`src/rtl/rect_buf_pkg.sv`:
```
// ============================================================================
// Module   : rect_buf_pkg
// Function : Shared types for the rectilinear row-buffer scheduler.
// Revision : 1.0
// ============================================================================
`default_nettype none

package rect_buf_pkg;

  localparam int ROW_BITS = 16;

  typedef logic [ROW_BITS-1:0] row_t;

  typedef enum logic [1:0] {
    IDLE    = 2'd0,
    PREFILL = 2'd1,
    RUN     = 2'd2,
    DRAIN   = 2'd3
  } sched_state_t;

endpackage

`default_nettype wire

```
`src/rtl/rect_buf_occupancy.sv`:
```
// ============================================================================
// Module   : rect_buf_occupancy
// Function : Oldest-resident-row pointer, occupancy arithmetic, underflow flag.
// Revision : 1.0
// ============================================================================
`default_nettype none

module rect_buf_occupancy
  import rect_buf_pkg::*;
(
  input  logic clk,
  input  logic rst_n,
  input  logic i_clear,
  input  logic i_release,
  input  row_t i_wr_row,
  output row_t o_base_row,
  output row_t o_occ,
  output logic o_underflow
);

  row_t r_base_row;
  row_t w_occ;

  // Modular subtraction keeps occupancy correct across row-index wrap.
  assign w_occ       = i_wr_row - r_base_row;
  assign o_occ       = w_occ;
  assign o_base_row  = r_base_row;
  assign o_underflow = i_release && (w_occ == '0);

  always_ff @(posedge clk or negedge rst_n) begin
    if (!rst_n) begin
      r_base_row <= '0;
    end else if (i_clear) begin
      r_base_row <= '0;
    end else if (i_release && (w_occ != '0)) begin
      r_base_row <= r_base_row + 1'b1;
    end
  end

endmodule

`default_nettype wire

```
`src/rtl/rect_buffer_scheduler.sv`:
```
// ============================================================================
// Module   : rect_buffer_scheduler
// Function : Frame FSM, writer back-pressure and reader grant arbitration.
// Revision : 1.0
// ============================================================================
`default_nettype none

module rect_buffer_scheduler
  import rect_buf_pkg::*;
#(
  parameter  int BUFFER_H     = 32,
  parameter  int FRAME_H      = 1088,
  parameter  int PREFILL_ROWS = 8,
  localparam int AVAIL_W      = $clog2(BUFFER_H) + 1
) (
  input  logic               st_clk,
  input  logic               reset_n,
  input  logic               frame_start,
  input  row_t               wr_row,
  output logic               wr_ready,
  input  logic               rd_req,
  input  row_t               rd_req_row,
  output logic               rd_grant,
  input  logic               rd_release,
  output row_t               base_row,
  output logic [AVAIL_W-1:0] rows_avail,
  output logic               frame_done,
  output logic               err
);

  localparam row_t c_FRAME_ROW   = row_t'(FRAME_H);
  localparam row_t c_PREFILL_ROW = row_t'(PREFILL_ROWS);
  localparam row_t c_BUFFER_ROW  = row_t'(BUFFER_H);

  sched_state_t r_state;
  sched_state_t w_state_nxt;
  logic         r_grant;
  logic         r_frame_done;
  logic         r_err;
  row_t         r_wr_prev;

  row_t         w_occ;
  logic         w_underflow;
  logic         w_run_or_drain;
  logic         w_release_ok;
  logic         w_release_bad;
  logic         w_req_below;
  logic         w_wr_back;
  logic         w_grant_cond;
  logic         w_done_hit;
  logic         w_err_set;

  assign w_run_or_drain = (r_state == RUN) || (r_state == DRAIN);

  // frame_start overrides any coincident release or request, silently.
  assign w_release_ok  = rd_release && !frame_start && w_run_or_drain;
  assign w_release_bad = rd_release && !frame_start && !w_run_or_drain;
  assign w_req_below   = rd_req && !frame_start && (rd_req_row < base_row);
  assign w_wr_back     = !frame_start && (wr_row < r_wr_prev);
  assign w_grant_cond  = rd_req && !frame_start && w_run_or_drain && !r_grant &&
                         (rd_req_row >= base_row) && (rd_req_row < wr_row);
  assign w_done_hit    = !frame_start && (r_state == DRAIN) && (base_row == c_FRAME_ROW);
  assign w_err_set     = w_underflow | w_release_bad | w_req_below | w_wr_back;

  rect_buf_occupancy u_occupancy (
    .clk         (st_clk),
    .rst_n       (reset_n),
    .i_clear     (frame_start),
    .i_release   (w_release_ok),
    .i_wr_row    (wr_row),
    .o_base_row  (base_row),
    .o_occ       (w_occ),
    .o_underflow (w_underflow)
  );

  always_comb begin
    w_state_nxt = r_state;
    wr_ready    = 1'b0;
    case (r_state)
      IDLE: begin
        w_state_nxt = IDLE;
      end
      PREFILL: begin
        wr_ready = (w_occ < c_BUFFER_ROW);
        if (wr_row >= c_PREFILL_ROW) w_state_nxt = RUN;
      end
      RUN: begin
        wr_ready = (w_occ < c_BUFFER_ROW);
        if (wr_row == c_FRAME_ROW) w_state_nxt = DRAIN;
      end
      DRAIN: begin
        if (base_row == c_FRAME_ROW) w_state_nxt = IDLE;
      end
      default: begin
        w_state_nxt = IDLE;
      end
    endcase
    if (frame_start) w_state_nxt = PREFILL;
  end

  always_ff @(posedge st_clk or negedge reset_n) begin
    if (!reset_n) begin
      r_state      <= IDLE;
      r_grant      <= 1'b0;
      r_frame_done <= 1'b0;
      r_err        <= 1'b0;
      r_wr_prev    <= '0;
    end else begin
      r_state      <= w_state_nxt;
      r_grant      <= w_grant_cond;
      r_frame_done <= w_done_hit;
      r_err        <= r_err | w_err_set;
      // The writer clears its count one cycle after frame_start.
      r_wr_prev    <= frame_start ? '0 : wr_row;
    end
  end

  assign rd_grant   = r_grant;
  assign frame_done = r_frame_done;
  assign err        = r_err;
  assign rows_avail = w_occ[AVAIL_W-1:0];

endmodule

`default_nettype wire
```
`config.mk`:
```
export PLATFORM = ihp-sg13g2
export DESIGN_NAME = rect_buffer_scheduler
export DESIGN_NICKNAME = d
export VERILOG_FILES = /design/src/rtl/rect_buf_pkg.sv /design/src/rtl/rect_buf_occupancy.sv /design/src/rtl/rect_buffer_scheduler.sv
export SDC_FILE = /design/constraint.sdc
export NUM_CORES = 1
export LEC_CHECK = 0
export BUFFER_PORTS_ARGS = -buffer_cell sg13g2_buf_2
export CAP_MARGIN = 20
export CORE_ASPECT_RATIO = 1.2
export CORE_MARGIN = 20
export CORE_UTILIZATION = 30
export CTS_CLUSTER_SIZE = 7
export DETAILED_ROUTE_END_ITERATION = 16
export PLACE_DENSITY_LB_ADDON = 0.25
export SLEW_MARGIN = 0
export SYNTH_ARGS = -nofsm -noshare
export SYNTH_HDL_FRONTEND = slang
export SYNTH_HIERARCHICAL = 1
export SYNTH_SLANG_ARGS = --single-unit
```
`constraint.sdc`:
```
create_clock -name st_clk -period 4.55 [get_ports st_clk]
set_clock_uncertainty 0.1 [all_clocks]
set_input_delay 0.91 -clock st_clk [delete_from_list [all_inputs] [get_ports st_clk]]
set_output_delay 0.91 -clock st_clk [all_outputs]
set_load 0.05 [all_outputs]
```
-- After elaboration in Yosys (flattened, before gate mapping)
Index checks and enable logic that the tools add are counted.
- output and inout port bits: 26
- bits in registers: 37
- word-level logic and storage cells: 59
- input bits: 37
- bitwise logic cells: 4
- order comparisons: 6
- equal/unequal tests: 8
- mux-type cells: 9
- $add $sub $neg: 2
- reductions and logical operators: 24
- operators by type and width (kind ; number):
    16-bit less-than comparator ; 3
    16-bit two-way mux ; 3
    16-bit by 11-bit == test with 1-bit output, second input constant ; 2
    16-bit by 1-bit adder with 16-bit output, second input constant ; 1
    16-bit greater-or-equal comparator ; 1
    16-bit by 4-bit greater-or-equal comparator with 1-bit output, second input constant ; 1
    16-bit logical NOT ; 1
    16-bit by 6-bit less-than comparator with 1-bit output, second input constant ; 1
    16-bit nonzero test ; 1
    16-bit subtractor ; 1
    1-bit logical AND ; 14
    2-bit two-way mux ; 4
    2-bit case mux with 4 select lines ; 1
    3-bit by 2-bit inequality test with 1-bit output, second input constant ; 2
    2-bit == test, second input constant ; 2
    1-bit OR ; 4
    1-bit logical NOT ; 3
    3-bit inequality test, second input constant ; 1
    3-bit AND reduction ; 1
    2-bit by 1-bit == test with 1-bit output, second input constant ; 1
    2-bit logical NOT ; 1
    2-bit nonzero test ; 1
    2-bit OR reduction ; 1
    1-bit logical OR ; 1
    1-bit two-way mux ; 1

-- Longest topological paths before layout
- depth in word-level cells: 8
- mapped depth: 17
- depth with buffers taken out: 13

-- Cells and area by module
The synthesis kept the hierarchy.
- modules (own cells, without submodules) (module ; sequential area each (µm²) ; area an instance (µm²) ; cells each ; times used):
    rect_buf_occupancy ; 783.8 ; 3913.7 ; 315 ; 1
    rect_buffer_scheduler ; 1028.8 ; 3120.5 ; 239 ; 1

-- Worst setup path before layout
Ideal clock, no wire load.
- path type: input -> output
- start: in wr_row[0]
- end: out wr_ready
- stages: 8
- required time: 3540 ps
- path slack: 1107 ps
- arrival: 2433 ps
- buffers on the path: 0
- cell sequence: nor2b_1 > a221oi_1 > a221oi_1 > nand2_1 > a21oi_1 > xnor2_1 > nor4_1 > and4_1
- longest elaborated chain between the ends: 3
- ends and longest elaborated chain (item ; RTL line ; text):
    from (decl) ; rect_buffer_scheduler.sv:19 ; input row_t wr_row,
    16-bit subtractor ; rect_buf_occupancy.sv:25 ; assign w_occ = i_wr_row - r_base_row;
    net rows_avail[5] ; rect_buffer_scheduler.sv:26 ; output logic [AVAIL_W-1:0] rows_avail,
    16-bit by 6-bit less-than comparator with 1-bit output ; rect_buffer_scheduler.sv:84, rect_buffer_scheduler.sv:88 ;
    1-bit two-way mux ; n/a ;
    to (decl) ; rect_buffer_scheduler.sv:20 ; output logic wr_ready,
The timed path passes the listed nets, and every way through them passes these cells.

-- Final worst setup path
- start: in wr_row[2]
- end: out wr_ready
- longest elaborated chain between the ends: 3
- ends and longest elaborated chain (item ; RTL line ; text):
    16-bit subtractor ; rect_buf_occupancy.sv:25 ;
    net w_occ[12] ; rect_buffer_scheduler.sv:42 ; row_t w_occ;
    16-bit by 6-bit less-than comparator with 1-bit output ; rect_buffer_scheduler.sv:84, rect_buffer_scheduler.sv:88 ;
    1-bit two-way mux ; n/a ;
The timed path passes the listed nets, and every way through them passes these cells.

==> out/qor.yml <==
io_pins: 63
metal2Wirelength_mm: 9.544
cp-start-kind: "primary input"
ys_ff_latch: 37
drtPass1Iterations: 4
crit_required_ns: 3.54
ir_worst_vdd_uv: 3090
grt_usage_pct: 6.503
syn_to_final_growth_pct: 12.74
setup_tns_ns: 0
layout.nets: 692
yosysTopAreaCell: "dfrbpq_1"
wl_metal3_mm: 7.763
r2r_slack_ns: 1.54
relSlewSlack_pct: 86.91
wl_metal4_um: 537
clock_latency_ns: 0.17
cts_setup_buffers: 0
initial_utilization_pct: 31.09
synthCells: 554
tightest_slew_ns: 0.3282
antennaDiodeCount: 0
routabilityCongestion: 0.5155
synthesis.nets: 591
syn-cell-area_sq_um: 7034
via_count: 4292
port_buffers: 62
setup-violations-final: 0
rsz0062_at_grt: "false"
cts-buffers-inserted: 9
avgSynthCellArea_sq_um: 12.70
timing.fmax_mhz: 264.4
critPathCapture: "wr_ready"
fp.dieH_um: 207.7
yosys.area.top_type_share_pct: 25.77
cts-resized-gates: 0
timing.rr.end: "u_occupancy/o_base_row[2]"
final_util_pct: 35.05
cp.arrival_ns: 2.77
p_leak_nw: 930.9
yosysWarnings: 4
overflow: 0
cts.sinks: 37
core_sq_um: 22630
cp_max_fo: 8
power_density_nw_per_um2: 104.0
via_per_inst: 6.543
drv_fanout: 0
cts_tree: "done"
period_needed_ns: 3.782
grt_pass1_vias: 4294
cts.clk_slew.worst_paths_ns: 0.03
status: "finished clean"
synth.most_common_cell: "nor2b_1"
endpoint_kind: "primary output"
finalHoldViolations: 0
dp_hpwl_mm: 14.74
first_iter_violations: 282
route.detailed.drc: 0
slew_violations: 0
layout-drive-gt1-share_pct: 12.96
clockBufferDepth: 2
fp.dieArea_sq_um: 37350
synthTopCellsByCount: "53 x nor2b_1, 48 x inv_1, 48 x nor2_1"
synthTopCellsByArea: "dfrbpq_1 26%, nor2b_1 6.8%, a221oi_1 5.4%"
drt-total-wl_mm: 17.85
nWellTaps: 0
antenna_left: 0
die_w_um: 179.8
whs_ns: 0.2798
ys_types: 36
row_count: 43
worstRegToRegCells: 14
yosysSeqAreaShare_pct: 25.77
grt_max_degree: 9
fin_crit_sh_pct: 83.11
crit_start: "wr_row[2]"
h-tree-depth: 3
min_path_type: "flop to flop"
routedWlPerCell_um: 27.21
path_class: "primary input to primary output"
cts_hold_buffers: 0
cts-root-buf: "buf_8"
synth_flop_cell: "dfrbpq_1"
worstReg2RegStart: "u_occupancy/o_base_row[5]"
antenna_found_initial: 0
grt_pass1_wl_mm: 27.78
maxCapViolations: 0
-- registers in the layout (all words and copies together), names as in the netlist --
register	cells
err	1
rd_grant	1
frame_done	1
u_occupancy/o_base_row	16
r_wr_prev	16
r_state	2
-- kinds of logic after synthesis --
logic type | after synthesis | share of synthesized area (%)
and+or+nand+nor | 311 | 42.35
AOI/OAI and AO/OA | 96 | 14.80
muxes | 16 | 4.127
DFF | 37 | 25.77
xor gates and xnor gates | 30 | 6.191
buffers and inverters | 64 | 6.758
-- power breakdown --
part	internal, W	switching, W
logic	0.0000504	0.0000786
registers	0.000447	0.00000502
clock network	0.000147	0.0000953
-- critical path: stages --
cell,delay [ns]
buf_2,0.07
buf_1,0.17
nor2b_1,0.14
or4_1,0.20
or4_1,0.26
and4_1,0.14
a221oi_1,0.16
nand4_1,0.20
nor4_1,0.19
and4_1,0.19
buf_2,0.15
-- metal layers --
metal	share of wire (%)	track usage [%]
Metal2	53	16.51
Metal3	43	10.07
Metal4	3.0	0.1087
Metal5	0.034	0
-- layout by cell type, fill, tap and decap left out, drive strengths merged --
master,n
a21o,5
a21oi,22
a221oi,26
a22oi,6
and2,9
and3,5
and4,5
buf,115
dfrbpq,37
inv,51
mux2,16
nand2,35
nand2b,40
nand3,15
nand3b,5
nand4,15
nor2,50
nor2b,53
nor3,31
nor4,25
o21ai,37
or2,6
or3,7
or4,10
xnor2,16
xor2,14
-- how the worst min path moves through the flow --
stage                          start         end  slack [ns]  cells after the start
after global placement    r_state[1]  r_state[1]        0.27                      2
after global routing      r_state[0]  frame_done        0.30                      1
final                     r_state[0]  frame_done        0.28                      1
after detailed placement  r_state[1]  r_state[1]        0.27                      2
after CTS                 r_state[1]  r_state[1]        0.28                      2
after floorplan           r_state[0]  frame_done        0.22                      1
-- metrics by stage --
step | instances | power [W] | instance area (sq um) | setup WS, ns
finish | 656 | 0.0008247 | 7931 | 0.7683
global route | 656 | 0.0008553 | 7931 | 0.6271
CTS | 656 | 0.0008267 | 7931 | 0.7942
detailed placement | 644 | 0.0005844 | 7702 | 0.7994
global placement | 644 | 0.0005828 | 7702 | 0.8436
floorplan | 554 | 0.0005316 | 7034 | 1.107
-- cell type report --
class | count | area, sq um
flip-flops and latches | 37 | 1813
multi-input cells | 453 | 4746
fillers | 1584 | 14690
inverters | 48 | 261.3
clock inverters | 3 | 16.33
repair buffers | 106 | 881.8
clock buffers | 9 | 212.3
Power figures use the tool's default switching activity.
